File: src/rtl/fpu_pkg.sv
// Shared FPU types used by the arithmetic units and by their sequencer.
package fpu_pkg;

  typedef enum logic [2:0] {
    RM_RNE = 3'd0,
    RM_RTZ = 3'd1,
    RM_RDN = 3'd2,
    RM_RUP = 3'd3,
    RM_RMM = 3'd4
  } fpu_round_mode_t;

endpackage

File: src/rtl/fpu_seq_pkg.sv
// Types and constants for the FPU operation sequencer (fpu_op_sequencer).
package fpu_seq_pkg;

  typedef enum logic [1:0] {
    S_IDLE  = 2'd0,
    S_ISSUE = 2'd1,
    S_WAIT  = 2'd2,
    S_RESP  = 2'd3
  } fpu_seq_state_e;

  typedef enum logic [1:0] {
    STAT_OK      = 2'd0,
    STAT_BAD_OP  = 2'd1,
    STAT_TIMEOUT = 2'd2
  } fpu_seq_status_e;

  localparam logic [2:0] OP_ADD  = 3'd0;
  localparam logic [2:0] OP_MULT = 3'd1;
  localparam logic [2:0] OP_DIV  = 3'd2;
  localparam logic [2:0] OP_SQRT = 3'd3;

  localparam logic [3:0] SEL_NONE = 4'b0000;
  localparam logic [3:0] SEL_ADD  = 4'b0001;
  localparam logic [3:0] SEL_MULT = 4'b0010;
  localparam logic [3:0] SEL_DIV  = 4'b0100;
  localparam logic [3:0] SEL_SQRT = 4'b1000;

  localparam logic [31:0] FPU_CANONICAL_NAN = 32'h7FC0_0000;

  // Codes 4..7 have no unit and decode to SEL_NONE.
  function automatic logic [3:0] op_to_sel(input logic [2:0] op);
    case (op)
      OP_ADD:  return SEL_ADD;
      OP_MULT: return SEL_MULT;
      OP_DIV:  return SEL_DIV;
      OP_SQRT: return SEL_SQRT;
      default: return SEL_NONE;
    endcase
  endfunction

  function automatic logic op_is_valid(input logic [2:0] op);
    return op_to_sel(op) != SEL_NONE;
  endfunction

endpackage

File: src/rtl/fpu_seq_watchdog.sv
// Issue-to-result cycle counter with saturation and optional timeout compare.
// Timeout compare is active only when FPU_SEQ_TIMEOUT_EN is defined.
module fpu_seq_watchdog #(
  parameter int TIMEOUT_CYCLES = 64
) (
  input  logic        clk,
  input  logic        rst_n,
  input  logic        clear,
  input  logic        load,
  input  logic        enable,
  output logic [15:0] count,
  output logic        expired
);

`ifdef FPU_SEQ_TIMEOUT_EN
  localparam logic TIMEOUT_EN = 1'b1;
`else
  localparam logic TIMEOUT_EN = 1'b0;
`endif

  localparam logic [15:0] LIMIT = 16'(TIMEOUT_CYCLES);

  logic [15:0] count_q, count_d;

  always_comb begin
    count_d = count_q;
    if (clear) begin
      count_d = '0;
    end else if (load) begin
      count_d = 16'd1;
    end else if (enable && (count_q != 16'hFFFF)) begin
      count_d = count_q + 16'd1;
    end
  end

  always_ff @(posedge clk or negedge rst_n) begin
    if (!rst_n) begin
      count_q <= '0;
    end else begin
      count_q <= count_d;
    end
  end

  assign count   = count_q;
  assign expired = TIMEOUT_EN && (count_q == LIMIT);

endmodule

File: src/rtl/fpu_op_sequencer.sv
// Sequences one FPU operation at a time: accept, issue to a unit, wait, respond.
// Define FPU_SEQ_TIMEOUT_EN to abandon operations after TIMEOUT_CYCLES wait cycles.
//
// state   | meaning
// --------+-----------------------------------------------------------
// S_IDLE  | ready for a request; captures operands on handshake
// S_ISSUE | one-cycle start pulse to the selected unit, counter = 1
// S_WAIT  | counting cycles until unit_ready (or timeout)
// S_RESP  | response held until rsp_ready
module fpu_op_sequencer
  import fpu_seq_pkg::*;
#(
  parameter int TIMEOUT_CYCLES = 64
) (
  input  logic                     clk,
  input  logic                     rst_n,
  input  logic                     req_valid,
  output logic                     req_ready,
  input  logic [31:0]              req_a,
  input  logic [31:0]              req_b,
  input  logic [2:0]               req_op,
  input  fpu_pkg::fpu_round_mode_t req_mode,
  output logic                     unit_valid,
  output logic [3:0]               unit_sel,
  output logic [31:0]              unit_a,
  output logic [31:0]              unit_b,
  output fpu_pkg::fpu_round_mode_t unit_mode,
  input  logic                     unit_ready,
  input  logic [31:0]              unit_y,
  output logic                     rsp_valid,
  input  logic                     rsp_ready,
  output logic [31:0]              rsp_y,
  output logic [1:0]               rsp_status,
  output logic [15:0]              rsp_cycles
);

  fpu_seq_state_e           state_q, state_d;
  logic [31:0]              a_q, a_d;
  logic [31:0]              b_q, b_d;
  logic [2:0]               op_q, op_d;
  fpu_pkg::fpu_round_mode_t mode_q, mode_d;
  logic [31:0]              rsp_y_q, rsp_y_d;
  fpu_seq_status_e          rsp_status_q, rsp_status_d;
  logic [15:0]              rsp_cycles_q, rsp_cycles_d;

  logic        wd_clear, wd_load, wd_enable, wd_expired;
  logic [15:0] wd_count;

  fpu_seq_watchdog #(
    .TIMEOUT_CYCLES(TIMEOUT_CYCLES)
  ) u_watchdog (
    .clk    (clk),
    .rst_n  (rst_n),
    .clear  (wd_clear),
    .load   (wd_load),
    .enable (wd_enable),
    .count  (wd_count),
    .expired(wd_expired)
  );

  // Gated with rst_n so ready stays low while reset is held.
  assign req_ready = rst_n && (state_q == S_IDLE);

  always_comb begin
    state_d      = state_q;
    a_d          = a_q;
    b_d          = b_q;
    op_d         = op_q;
    mode_d       = mode_q;
    rsp_y_d      = rsp_y_q;
    rsp_status_d = rsp_status_q;
    rsp_cycles_d = rsp_cycles_q;
    wd_clear     = 1'b0;
    wd_load      = 1'b0;
    wd_enable    = 1'b0;

    case (state_q)
      S_IDLE: begin
        if (req_valid && req_ready) begin
          a_d      = req_a;
          b_d      = req_b;
          op_d     = req_op;
          mode_d   = req_mode;
          wd_clear = 1'b1;
          if (op_is_valid(req_op)) begin
            state_d = S_ISSUE;
          end else begin
            state_d      = S_RESP;
            rsp_y_d      = FPU_CANONICAL_NAN;
            rsp_status_d = STAT_BAD_OP;
            rsp_cycles_d = '0;
          end
        end
      end
      S_ISSUE: begin
        wd_load = 1'b1;
        if (unit_ready) begin
          state_d      = S_RESP;
          rsp_y_d      = unit_y;
          rsp_status_d = STAT_OK;
          rsp_cycles_d = 16'd1;
        end else begin
          state_d = S_WAIT;
        end
      end
      S_WAIT: begin
        // A result arriving on the expiry cycle still wins over the timeout.
        if (unit_ready) begin
          state_d      = S_RESP;
          rsp_y_d      = unit_y;
          rsp_status_d = STAT_OK;
          rsp_cycles_d = wd_count;
        end else if (wd_expired) begin
          state_d      = S_RESP;
          rsp_y_d      = FPU_CANONICAL_NAN;
          rsp_status_d = STAT_TIMEOUT;
          rsp_cycles_d = wd_count;
        end else begin
          wd_enable = 1'b1;
        end
      end
      S_RESP: begin
        if (rsp_ready) begin
          state_d = S_IDLE;
        end
      end
      default: state_d = S_IDLE;
    endcase
  end

  always_ff @(posedge clk or negedge rst_n) begin
    if (!rst_n) begin
      state_q      <= S_IDLE;
      a_q          <= '0;
      b_q          <= '0;
      op_q         <= '0;
      mode_q       <= fpu_pkg::RM_RNE;
      rsp_y_q      <= '0;
      rsp_status_q <= STAT_OK;
      rsp_cycles_q <= '0;
    end else begin
      state_q      <= state_d;
      a_q          <= a_d;
      b_q          <= b_d;
      op_q         <= op_d;
      mode_q       <= mode_d;
      rsp_y_q      <= rsp_y_d;
      rsp_status_q <= rsp_status_d;
      rsp_cycles_q <= rsp_cycles_d;
    end
  end

  assign unit_valid = (state_q == S_ISSUE);
  assign unit_sel   = ((state_q == S_ISSUE) || (state_q == S_WAIT)) ? op_to_sel(op_q) : SEL_NONE;
  assign unit_a     = a_q;
  assign unit_b     = b_q;
  assign unit_mode  = mode_q;
  assign rsp_valid  = (state_q == S_RESP);
  assign rsp_y      = rsp_y_q;
  assign rsp_status = rsp_status_q;
  assign rsp_cycles = rsp_cycles_q;

endmodule
File: config.mk
export PLATFORM = ihp-sg13g2
export DESIGN_NAME = fpu_op_sequencer
export DESIGN_NICKNAME = d
export VERILOG_FILES = /design/src/rtl/fpu_pkg.sv /design/src/rtl/fpu_seq_pkg.sv /design/src/rtl/fpu_seq_watchdog.sv /design/src/rtl/fpu_op_sequencer.sv
export SDC_FILE = /design/constraint.sdc
export NUM_CORES = 1
export LEC_CHECK = 0
export BUFFER_PORTS_ARGS = -buffer_cell sg13g2_buf_2
export CAP_MARGIN = 0
export CORE_UTILIZATION = 40
export CTS_CLUSTER_DIAMETER = 120
export CTS_CLUSTER_SIZE = 5
export DETAILED_ROUTE_END_ITERATION = 10
export PLACE_DENSITY = 0.74
export SYNTH_ARGS = -nofsm -noshare
export SYNTH_HDL_FRONTEND = slang
export SYNTH_SLANG_ARGS = --single-unit
File: constraint.sdc
create_clock -name clk -period 1.3 [get_ports clk]
set_input_delay 0.26 -clock clk [delete_from_list [all_inputs] [get_ports clk]]
set_output_delay 0.26 -clock clk [all_outputs]
set_load 0.01 [all_outputs]
# Word-level counts from Yosys, hierarchy flattened
# Cells that the tools add are included.
[totals]
reg_bits = 138
input_bits = 107
[classes]
addsub = 1
eq_ne = 16
mux = 32
n_reduce_logical = 15
[op_table]
columns = ["operator", "n"]
rows = [
  ["16-bit 2-to-1 mux", 7],
  ["32-bit 2-to-1 mux", 3],
  ["32-bit one-hot mux with 2 select lines", 1],
  ["16-bit one-hot mux with 3 select lines", 1],
  ["4-bit one-hot mux with 4 select lines", 2],
  ["16-bit by 1-bit adder with 16-bit output, second input constant", 1],
  ["16-bit inequality test, second input constant", 1],
  ["2-bit 2-to-1 mux", 7],
  ["3-bit by 2-bit == test with 1-bit output, second input constant", 4],
  ["4-bit 2-to-1 mux", 3],
  ["2-bit by 1-bit inequality test with 1-bit output, second input constant", 4],
  ["2-bit one-hot mux with 4 select lines", 1],
  ["3-bit by 1-bit == test with 1-bit output, second input constant", 2],
  ["3-bit zero test", 2],
  ["1-bit 2-to-1 mux", 6],
  ["3-bit nonzero test", 2],
  ["5-bit AND reduction", 1],
  ["2-bit == test, second input constant", 2],
  ["2-bit inequality test, second input constant", 2],
  ["2-bit one-hot mux with 2 select lines", 1],
  ["4-bit AND reduction", 1],
  ["4-bit nonzero test", 1],
  ["1-bit logical AND", 3],
  ["3-bit AND reduction", 1],
  ["other kinds (5)", 5],
]

# Depth between registers and ports, before layout
# Gate-level depths: netlist of run 1.
[logic_depth]
word_depth = 9
ltp_mapped = 7
ltp_nobuf = 4

# Modules after synthesis
# From an unflattened synthesis of run 1, not the netlist that was laid out.
[unflattened]
hier_cells = 440
hier_area_um2 = 10634.1
[by_module_without_submodules]
columns = ["mod", "instances", "cells_per_inst", "area_each_um2"]
rows = [
  ["fpu_op_sequencer", 1, 341, 9075.5],
  ["fpu_seq_watchdog", 1, 99, 1558.6],
]

# Worst setup path before layout of run 1
# Ideal clock, no wire load.
[synth_timing]
path_kind = "input port to flip-flop"
startpoint = "input port unit_ready"
endpoint = "register u_watchdog.count_q[9], in the netlist u_watchdog.count[9]"
setup_time_ns = 0.122
arrival_ns = 1.001
t_required_ns = 1.178
setup_slack_ns = 0.177
path_stages = 5
n_path_buf = 1
path_cell_list = "buf_2 nor2b_1 nand4_1 nor4_1 mux2_1"
[synth_between]
elab_chain_cells = 4
[synth_rtl]
columns = ["element", "line", "rtl"]
rows = [
  ["start, declared", "fpu_op_sequencer.sv:28", "input logic unit_ready,"],
  ["1-bit 2-to-1 mux", "fpu_op_sequencer.sv:108", "if (unit_ready) begin"],
  ["1-bit 2-to-1 mux", "fpu_op_sequencer.sv:77", "case (state_q)"],
  ["1-bit logical AND", "fpu_seq_watchdog.sv:31", "end else if (enable && (count_q != 16'hFFFF)) begin"],
  ["3-bit nonzero test (no source line)", "n/a", ""],
  ["end signal, assigned", "fpu_seq_watchdog.sv:40", "count_q <= count_d;"],
  ["end, declared", "fpu_seq_watchdog.sv:23", "logic [15:0] count_q, count_d;"],
]
# No other way between the ends.
# A chain may end at the register's enable or synchronous reset.

# Worst setup path in the final report of run 1
[layout_timing]
startpoint = "register state_q[1]"
endpoint = "output port unit_sel[1]"
[layout_between]
elab_chain_cells = 3
elab_cells_between_ends = 4
classes_between = "eq/ne (2); mux (1); reduce/logical (1)"
[layout_rtl]
columns = ["element", "line", "rtl"]
rows = [
  ["start, declared", "fpu_op_sequencer.sv:37", "fpu_seq_state_e state_q, state_d;"],
  ["start signal, assigned", "fpu_op_sequencer.sv:142", "state_q <= state_d;"],
  ["2-bit by 1-bit == test with 1-bit output / 2-bit == test (equally long branches)", "fpu_op_sequencer.sv:154", "assign unit_sel = ((state_q == S_ISSUE) || (state_q == S_WAIT)) ? op_to_sel(op_q) : SEL_NONE;"],
  ["1-bit logical OR *", "fpu_op_sequencer.sv:154", ""],
  ["4-bit 2-to-1 mux *", "fpu_op_sequencer.sv:154", ""],
  ["end, declared", "fpu_op_sequencer.sv:24", "output logic [3:0] unit_sel,"],
]
# Every way passes the cells marked *; elsewhere a longest branch is shown, timed or not.

==> results of run 1 <==
-- routing by layer --
layer	vias up	track usage [%]
Metal2	2259	21.3
Metal4	0	0.0790
Metal3	84	13.0
Metal5	-	0
Metal1	2443	-
-- state kept, by name, indices dropped and copies added, names as in the netlist --
register          count
op_q                  3
rsp_cycles           16
rsp_status            1
rsp_y                32
state_q               2
u_watchdog.count     16
unit_a               32
unit_b               32
unit_mode             3
-- logic make-up (layout without fill, tap and decap cells) --
family | count (synthesis) | in the layout
XOR/XNOR | 1 | 1
other | 1 | 1
flip-flops | 137 | 137
AO/OA/AOI/OAI | 51 | 51
buffers and inverters | 90 | 428
multiplexers | 92 | 92
AND/OR/NAND/NOR | 119 | 119
-- worst max-delay path, stage by stage, from the launching register on --
cell and delay, ns:
dfrbpq_2 0.19, xor2_1 0.12, buf_2 0.10, and2_2 0.12
inv_2 0.05, nor3_2 0.08, buf_2 0.11
-- through the flow --
step	util, %	setup slack [ns]
5_1_grt	57.2	-0.167
3_3_place_gp	50.4	0.111
4_1_cts	56.7	-0.0810
3_5_place_dp	50.4	0.0677
2_1_floorplan	-	0.177
6_report	57.2	-0.0952
-- layout by cell type, fill, tap and decap left out, types with 2 or more instances in the layout --
| cell | instances |
|---|---|
| nor3_1 | 23 |
| mux2_1 | 92 |
| dfrbpq_2 | 2 |
| nor4_1 | 3 |
| nor2_2 | 2 |
| nand4_1 | 4 |
| buf_8 | 42 |
| and3_1 | 7 |
| nor3_2 | 2 |
| nor2b_2 | 2 |
| buf_1 | 55 |
| buf_4 | 9 |
| nor2_1 | 14 |
| nand2b_1 | 4 |
| and2_1 | 12 |
| dfrbpq_1 | 135 |
| a21oi_1 | 6 |
| nand3_1 | 9 |
| buf_16 | 16 |
| or2_1 | 2 |
| nand2_1 | 28 |
| a22oi_1 | 11 |
| buf_2 | 239 |
| and4_1 | 4 |
| inv_1 | 66 |
| o21ai_1 | 32 |
-- worst paths after layout --
check                                                start  cells after the start                          endpoint
hold reg to reg                      rsp_y[28]$_DFFE_PN0P_                      2             rsp_y[28]$_DFFE_PN0P_
hold / removal                                  unit_y[11]                      3             rsp_y[11]$_DFFE_PN0P_
max in group asynchronous                            rst_n                      5             rsp_y[23]$_DFFE_PN0P_
setup reg to reg           u_watchdog.count[0]$_DFFE_PN0P_                      5  u_watchdog.count[14]$_DFFE_PN0P_
setup / recovery                    state_q[1]$_DFFE_PN0P_                      6                       unit_sel[1]
min in group asynchronous                            rst_n                      1         rsp_status[0]$_DFFE_PN0P_
-- where the power goes --
group	switching, mW	internal [mW]	total, mW
Sequential	0.592	8.03	8.62
Clock	1.52	3.66	5.18
Combinational	2.15	2.38	4.52
Total	4.26	14.1	18.3
-- final cells by class --
type	count	area (um^2)	area share (%)
clock inverter	9	49.0	0.331
tie	1	7.26	0.0491
sequential	137	6720	45.4
timing repair buffer	312	2910	19.7
multi-input combinational	263	3280	22.2
clock buffer	49	1500	10.2
inverter	58	318	2.15
-- what timing repair did --
action | in CTS | in global routing
setup buffers | 7 | 11
gates resized for setup | 10 | 4
setup endpoints to repair | 5 | 58
pin swaps | 3 | 5
==> metrics, run 1 <==
Commonest cells post-synth=dfrbpq_1, mux2_1, inv_1, o21ai_1, nand2_1; DRC=0; PnR worst setup slack=-0.0952 ns; Metal2 WL=~14 mm; routability congestion estimate=around 0.56; clock-pin slew on the worst setup and hold paths=around 0.030 ns; Root Driver=buf_8; post-DR wirelength/cell=roughly 30 um; clock buffer depth=3; post-synth top area cell=dfrbpq_1; Pwr per Cell Area=roughly 1200 nW/um^2; proportion of layout cells with a drive suffix above 1=a little under two fifths; clk_skew=about 0.007 ns; diode count=0; placed instance area=13000 um^2; Tap Count=0; class of the worst hold path=in2reg; post-synthesis compound-gate area fraction=between 4 and 5%; DR top layer=Metal4; final-report hold violation count=0; CTS tree=done; Yosys top cell area share=between 60 and 70%; Worst-Margin Slew=about 0.24 ns; Setup crit end kind=output pin; Num CTS Buffers=49; filler instances=approximately 1300; Crit Path Class=reg2out; Avg Inst Size Synth=21.7 um^2; Max Clock Freq=0.717 GHz; sequential cell area fraction in the yosys report=between 60 and 70%; fin crit share=107%; DR pass1 iterations=4; Die Y=198 um; io pins=approximately 230; Die Footprint=39300 um^2; Area Overhead vs Synth=38.7%; flop2flop setup slack=about 0.070 ns; Starting DRT DRC Count=approximately 200; simple-gate share of the synthesized area=10.1%; crit-path max FO=3; status=complete, but fails checks; P_leak=slightly above 800 nW; first-pass GRT wire length=around 37 mm; ranking of synthesized cells by area=dfrbpq_1, mux2_1, inv_1; standard-cell rows=42; Port Buffers=229; DP Cell Count=between 700 and 800; Layout Nets=about 930; Synth Flop Type=dfrbpq_1; Max Cap Viol=0; Via Count=4786; Worst Path Required=roughly 1.0 ns; Non-Filler Instances=between 800 and 900; Worst VDD drop=0.0195 V; Design Area, Final=14800 um^2; Yosys reg bits=~140; final setup fails=4; largest net degree at the start of global routing=17; post-DP HPWL=19.7 mm; Metal3 wire len=about 11 mm; setup TNS=-0.334 ns; Clk Latency, worst-skew pair=between 0.3 and 0.4 ns; Final Max Tran Viols=0; Hold Slack=between 0.05 and 0.06 ns; CTS Hold Bufs=0; Final ANT Viol Nets=0; Initial Utilization=approximately two fifths; DR WL Metal4=between 400 and 500 um; CP Launch Type=flip-flop; die width=198 um; GR Util All Layers=~8.4%; Post-Syn Area=roughly 11000 um^2; xor and xnor fraction of the mapped netlist area=less than 1%; htree depth=5; core area=approximately 26000 um^2; Post-Synthesis Cells=a little under 500; Power Total=about 18 mW; Synth Warn #=1; failing checks=max-fanout violations, negative setup slack; # clock sinks=about 140; largest family of logic cells by synthesized area=multiplexers; count of cell types in the netlist=29; DR vias/cell=approximately 5.8; synthesized net count=between 500 and 600; GR Overflow Total=0; worst rel slew slack=about nine tenths; top-count cell post-synth=dfrbpq_1; total wire length=around 25 mm; Data arrival, critical path=about 1.1 ns; vias in the first global route=5131; fin crit period=approximately 1.4 ns; mux contribution to synthesized area=around 16%; max-fanout violation count=1; initial antenna violation count=0; unrepaired setup endpoints after global routing=true
Power figures use the tool's default switching activity.
==> run 2, diff against run 1 <==
--- a/config.mk
+++ b/config.mk
@@ -5,6 +5,7 @@
 export SDC_FILE = /design/constraint.sdc
 export NUM_CORES = 1
 export LEC_CHECK = 0
+export ABC_AREA = 1
 export BUFFER_PORTS_ARGS = -buffer_cell sg13g2_buf_2
 export CAP_MARGIN = 0
 export CORE_UTILIZATION = 40
==> run 2 against run 1 <==
Against the previous run:
- the run still ends with max-fanout violations, negative setup slack unresolved
- non-clock buffer count grew 35
- sequential power shrank 1%
- first-iteration DRC count shrank 12%
- global-route usage grew 0.37 points
- register-to-register slack lost 0.33 ns
- die area shrank 2.6%
- clock-buffer cell count grew 1
- synthesized cell count grew 1.6%
- clock skew shrank 0.00092 ns
- critical path type is now reg2reg
- largest cell class unchanged
- largest power group unchanged
==> metrics, run 2 <==
Comb power frac=between 20 and 30%; worst reg2reg path depth=11; internal power=around 14 mW; Design Area, Final=around 15000 um^2; Yosys reg bits=between 100 and 150; post-DP HPWL=19.4 mm; leading cell type in the layout, fill and taps excluded=buf_2; Max Clock Freq=0.640 GHz; core area=25400 um^2; final setup fails=40; largest net degree at the start of global routing=17; Root Driver=buf_8; sequential cell area fraction in the yosys report=between 60% and 70%; proportion of layout cells with a drive suffix above 1=40.7%; Psw=4.31 mW; Die Y=between 150 and 200 um; CTS Hold Bufs=0; Switching Fraction=23.5%; P_leak=~770 nW; Non-Filler Instances=between 800 and 900; final-report hold violation count=0; Clk Latency, worst-skew pair=0.37 ns; standard-cell rows=42; R2R Path End=u_watchdog.count[13]$_DFFE_PN0P_; Hold Path Sink=rsp_y[9]$_DFFE_PN0P_; Via Count=between 4000 and 5000; Layout Nets=981; Port Buffers=about 230; Power Total=18.4 mW; Setup WS pre-CTS=-0.189 ns; flop2flop setup slack=-0.26 ns; CTS tree=done; Commonest cells post-synth=dfrbpq_1, inv_1, mux2_1, nand2_1, o21ai_1; Worst-Margin Slew=roughly 0.27 ns; initial antenna violation count=0; Final ANT Viol Nets=0; # clock sinks=137; Die Footprint=between 30000 and 40000 um^2; placed instance area=13100 um^2; Worst VDD drop=0.0129 V; htree depth=5; Worst Path Required=1.54 ns; top-count cell post-synth=dfrbpq_1; Setup crit end kind=flip-flop; status=complete, but fails checks; vias in the first global route=approximately 5200; PnR worst setup slack=-0.263 ns; clk_skew=between 0.006 and 0.007 ns; commonest cells after routing, fill and taps aside=buf_2, dfrbpq_1, buf_1; failing checks=max-fanout violations, negative setup slack; Pwr per Cell Area=~1200 nW/um^2; Initial Utilization=40.6%; Synth Warn #=1; post-synth top area cell=dfrbpq_1; Reg power frac=a little under half; DRC=0; count of cell types in the netlist=24; Yosys top cell area share=between 60% and 70%; GR Util All Layers=about 8.7%; Min-Delay Path Depth=3; Data arrival, critical path=about 1.8 ns; unrepaired setup endpoints after global routing=true; total wire length=~25 mm; Tap Count=0; RR Startpoint=u_watchdog.count[0]$_DFFE_PN0P_; worst rel slew slack=between 80% and 90%; post-DR wirelength/cell=between 20 and 30 um; Max Cap Viol=0; Final Max Tran Viols=0; synthesized net count=roughly 600; first-pass GRT wire length=roughly 38 mm; clock group share of total power=between 20% and 30%; DR pass1 iterations=4; diode count=0; Area Overhead vs Synth=46.6%; fin crit period=1.56 ns; io pins=between 200 and 250; Synth Flop Type=dfrbpq_1; fin crit share=120%; class of the worst hold path=in2reg; DP Cell Count=between 800 and 900; Post-Synthesis Cells=between 400 and 500; ranking of synthesized cells by area=dfrbpq_1, mux2_1, nand2_1; crit-path max FO=5; Num CTS Buffers=between 40 and 50; Crit Path Class=reg2reg; Avg Inst Size Synth=approximately 21 um^2; clock buffer depth=3; die width=between 150 and 200 um; DR vias/cell=between 5 and 6; hold path startpoint=unit_y[9]; GR Overflow Total=0; Post-Syn Area=about 10000 um^2; Hold Slack=slightly below 0.06 ns; clock-pin slew on the worst setup and hold paths=0.03 ns; routability congestion estimate=about 0.6; CP Launch Type=flip-flop; max-fanout violation count=1; Starting DRT DRC Count=roughly 180
[run 2: cell count changes after synthesis, moves of 4 or more]
cell     delta
buf_4       -5
nor3_1     -10
inv_1      +16
buf_2       -8
nand2_1    +31
nand4_1     +9
buf_1       +8
and2_1     -12
nand3_1    +10
a21o_1     +13
mux2_1     -25
and4_1      -4
and3_1      -7
buf_8       -4
[run 2: how the worst max path moves through the flow]
stage	from	to	slack, ns	cells after the start
finish	u_watchdog.count[0]$_DFFE_PN0P_	u_watchdog.count[13]$_DFFE_PN0P_	-0.26	11
global placement	rst_n	rsp_y[26]$_DFFE_PN0P_	-0.09	5
global route	u_watchdog.count[2]$_DFFE_PN0P_	u_watchdog.count[10]$_DFFE_PN0P_	-0.37	11
floorplan	u_watchdog.count[0]$_DFFE_PN0P_	u_watchdog.count[10]$_DFFE_PN0P_	-0.22	11
detailed placement	u_watchdog.count[0]$_DFFE_PN0P_	u_watchdog.count[9]$_DFFE_PN0P_	-0.19	11
CTS	u_watchdog.count[0]$_DFFE_PN0P_	u_watchdog.count[13]$_DFFE_PN0P_	-0.19	11
[run 2: kinds of logic after synthesis]
logic type	share of synthesized area, %
multiplexers	11.8
flip-flops	65.1
AND/OR/NAND/NOR	11.2
other	0.0704
XOR/XNOR	0.282
AO/OA/AOI/OAI	5.93
buffers and inverters	5.68
[run 2: final cells by class]
cell class	count	area [um^2]
fillers	1269	10300
flip-flops and latches	137	6720
repair buffers	347	3260
multi-input cells	264	3170
clock buffers	50	1510
inverters	74	419
clock inverters	9	49.0
tie cells	1	7.26
[run 2: stage by stage]
step / util [%] / TNS [ns]
3_3_place_gp: 51.5 / -4.00
2_1_floorplan: - / -3.12
4_1_cts: 58.8 / -2.94
6_report: 59.6 / -4.19
3_5_place_dp: 51.5 / -5.99
5_1_grt: 59.6 / -8.98
[run 2: what timing repair did]
| item | in CTS | in global routing |
|---|---|---|
| pin swaps | 8 | 4 |
| gates resized for setup | 29 | 37 |
| setup buffers | 18 | 6 |
| endpoints found under the setup margin | 40 | 76 |
[run 2: worst max-delay path: stages (launching register included)]
cell	delay, ns
dfrbpq_2	0.19
nand2_2	0.07
nor3_2	0.12
nand4_1	0.18
nor3_2	0.12
nand4_1	0.16
nor3_2	0.11
nand3_1	0.15
nand2_2	0.09
buf_2	0.12
nand3_1	0.09
nand2_1	0.05
[run 2: power by group through the flow]
| stage | combinational (mW) | clock (mW) | sequential (mW) |
|---|---|---|---|
| 3_3_place_gp | 4.17 | 0 | 8.47 |
| 3_5_place_dp | 4.19 | 0 | 8.53 |
| 4_1_cts | 4.47 | 5.24 | 8.52 |
| 5_1_grt | 5.06 | 5.46 | 8.64 |
| 6_report | 4.68 | 5.18 | 8.51 |
| 2_1_floorplan | 1.62 | 0 | 8.79 |
[run 2: per-layer routing]
layer | wire [um] | up-vias | track usage (%)
Metal3 | 11500 | 102 | 14.5
Metal4 | 649 | 7 | 0.104
Metal5 | 71 | - | 0
Metal1 | - | 2531 | -
Metal2 | 13000 | 2190 | 21.1
==> run 3, diff against run 2 <==
--- a/config.mk
+++ b/config.mk
@@ -12,7 +12,7 @@
 export CTS_CLUSTER_DIAMETER = 120
 export CTS_CLUSTER_SIZE = 5
 export DETAILED_ROUTE_END_ITERATION = 10
-export PLACE_DENSITY = 0.74
+export PLACE_DENSITY_LB_ADDON = 0.05
 export SYNTH_ARGS = -nofsm -noshare
 export SYNTH_HDL_FRONTEND = slang
 export SYNTH_SLANG_ARGS = --single-unit
==> run 3 against run 2 <==
Against the previous run:
- the flow still finishes with violations (max-fanout violations, negative setup slack)
- total power shrank 1.3%
- setup slack gained 0.12 ns
- combinational power fell by 6.0%
- core utilization is 0.71 points lower
- global-route usage down 0.11 points
- critical path depth is the same
- non-clock buffer count fell by 10
- die area unchanged
- cell area fell by 1.2%
- hold slack got worse by 0.0048 ns
- clock-buffer cell count stayed put
- flip-flop and latch count did not move
- largest power group unchanged
==> metrics, run 3 (synthesized netlist as in run 2, its figures left out) <==
Metal2 WL=roughly 14 mm; first-pass GRT wire length=37.3 mm; DR vias/cell=~5.4; Core Util, Final=around 60%; htree depth=5; CP max stage delay=around 0.19 ns; die width=about 200 um; DR pass1 iterations=4; internal power=approximately 14 mW; Crit Path Class=reg2reg; clock-pin slew on the worst setup and hold paths=approximately 0.020 ns; # clock sinks=between 100 and 150; Max Clock Freq=a little under 0.7 GHz; Worst VDD drop=0.0147 V; CP Launch Type=flip-flop; Data arrival, critical path=1.69 ns; initial antenna violation count=0; DRC=0; leading cell type in the layout, fill and taps excluded=buf_2; Root Driver=buf_8; Psw=4.21 mW; Die Footprint=38200 um^2; total wire length=24.9 mm; Pwr per Cell Area=approximately 1200 nW/um^2; unrepaired setup endpoints after global routing=true; proportion of layout cells with a drive suffix above 1=between 30% and 40%; final-report hold violation count=0; CTS tree=done; fin crit share=111%; Top delay family on crit path=simple AND/OR/NAND/NOR gates; largest net degree at the start of global routing=17; CP most frequent cell=nor3_2; CTS Hold Bufs=0; Comb power frac=between 20 and 25%; post-DR wirelength/cell=around 29 um; Num CTS Buffers=49; GR Overflow Total=0; slowest CP cell=dfrbpq_2; clock buffer depth=3; worst path cell trace=nand2_2, nor3_2, nand4_1, nor3_2, nand4_1, nor3_2, nand3_1, nand2_2, buf_8, nand3_1, nand2_1; class of the worst hold path=in2reg; status=complete, but fails checks; Max Cap Viol=0; core area=about 25000 um^2; Layout Nets=971; Die Y=about 200 um; GR Util All Layers=between 8 and 9%; routability congestion estimate=0.608; Final ANT Viol Nets=0; clk_skew=roughly 0.013 ns; final setup fails=15; max-fanout violation count=1; Switching Fraction=23.2%; Non-Filler Instances=approximately 870; io pins=about 230; standard-cell rows=42; Worst Path Required=1.55 ns; DR WL Metal4=around 160 um; PnR worst setup slack=-0.142 ns; fin crit period=around 1.4 ns; Via Count=about 4800; Clk Latency, worst-skew pair=0.37 ns; Tap Count=0; failing checks=max-fanout violations, negative setup slack; Metal3 wire len=approximately 11 mm; Area Overhead vs Synth=44.9%; vias in the first global route=between 5000 and 6000; Port Buffers=229; Setup crit end kind=flip-flop; P_leak=767 nW; commonest cells after routing, fill and taps aside=buf_2, dfrbpq_1, inv_1; clock group share of total power=approximately 29%; worst rel slew slack=between 90% and 100%; CP bufs+invs=1; DP Cell Count=800; Power Total=approximately 18 mW; Initial Utilization=between 40% and 50%; Starting DRT DRC Count=between 150 and 200; diode count=0; Reg power frac=a little under half; crit-path max FO=8; Final Max Tran Viols=0; post-DP HPWL=19.4 mm; filler instances=1362; Worst-Margin Slew=0.247 ns
## run 3: cell count changes in the layout (fill, tap and decap cells not counted), moves of 2 or more
cell and delta:
dfrbpq_1 -3, buf_4 -6, nor3_2 -3, nand2_1 +3, dfrbpq_2 +3, nand2_2 -3
nor3_1 +3, buf_8 -2, buf_1 -3
## run 3: final cells by class
cell class	instances	area, um^2	area share (%)
Multi-Input combinational cell	264	3130	20.9
Tie cell	1	7.26	0.0486
Inverter	74	417	2.79
Clock buffer	50	1510	10.1
Timing Repair Buffer	337	3110	20.8
Sequential cell	137	6720	45.0
Clock inverter	9	49.0	0.328
## run 3: per-stage QoR
stage	setup TNS, ns	instance area [um^2]	hold WS (ns)	setup slack (ns)
floorplan	-3.12	10300	0.269	-0.225
global placement	-1.71	13100	0.277	-0.119
detailed placement	-3.37	13100	0.282	-0.171
CTS	-1.99	14800	0.0360	-0.144
global route	-3.89	14900	0.0105	-0.260
finish	-1.89	14900	0.0543	-0.142
## run 3: worst paths after layout
| check | startpoint | endpoint | slack [ns] | cells past startpoint |
|---|---|---|---|---|
| max | u_watchdog.count[0]$_DFFE_PN0P_ | u_watchdog.count[10]$_DFFE_PN0P_ | -0.14 | 11 |
| min | unit_y[11] | rsp_y[11]$_DFFE_PN0P_ | 0.05 | 3 |
| max reg2reg | u_watchdog.count[0]$_DFFE_PN0P_ | u_watchdog.count[10]$_DFFE_PN0P_ | -0.14 | 11 |
| min reg2reg | rsp_y[26]$_DFFE_PN0P_ | rsp_y[26]$_DFFE_PN0P_ | 0.29 | 2 |
| max in group asynchronous | rst_n | state_q[1]$_DFFE_PN0P_ | 0.45 | 4 |
| min in group asynchronous | rst_n | unit_b[27]$_DFFE_PN0P_ | 0.38 | 3 |
## run 3: power groups by stage
stage / clock (mW) / sequential [mW] / combinational, mW
floorplan: 0 / 8.79 / 1.62
global placement: 0 / 8.54 / 4.17
detailed placement: 0 / 8.57 / 4.18
CTS: 5.23 / 8.56 / 4.28
global route: 5.44 / 8.68 / 4.79
finish: 5.18 / 8.55 / 4.40
## run 3: repair_timing
action                                  4_1_cts  5_1_grt
endpoints found under the setup margin       19       74
setup buffers                                15        6
resized for setup                            14       28
pin swaps                                     1       10
## run 3: tightest hold or removal path, delay by kind of cell
| family | cells | cell delay [ns] |
|---|---|---|
| compound gates | 1 | 0.04 |
| simple gates | 1 | 0.03 |
| buf+inv | 1 | 0.06 |
## run 3: metal layers
layer | global-route usage (%) | part of all wire [%]
Metal2 | 21.7 | 55
Metal3 | 13.8 | 44
Metal4 | 0 | 0.63
Metal5 | 0 | 0
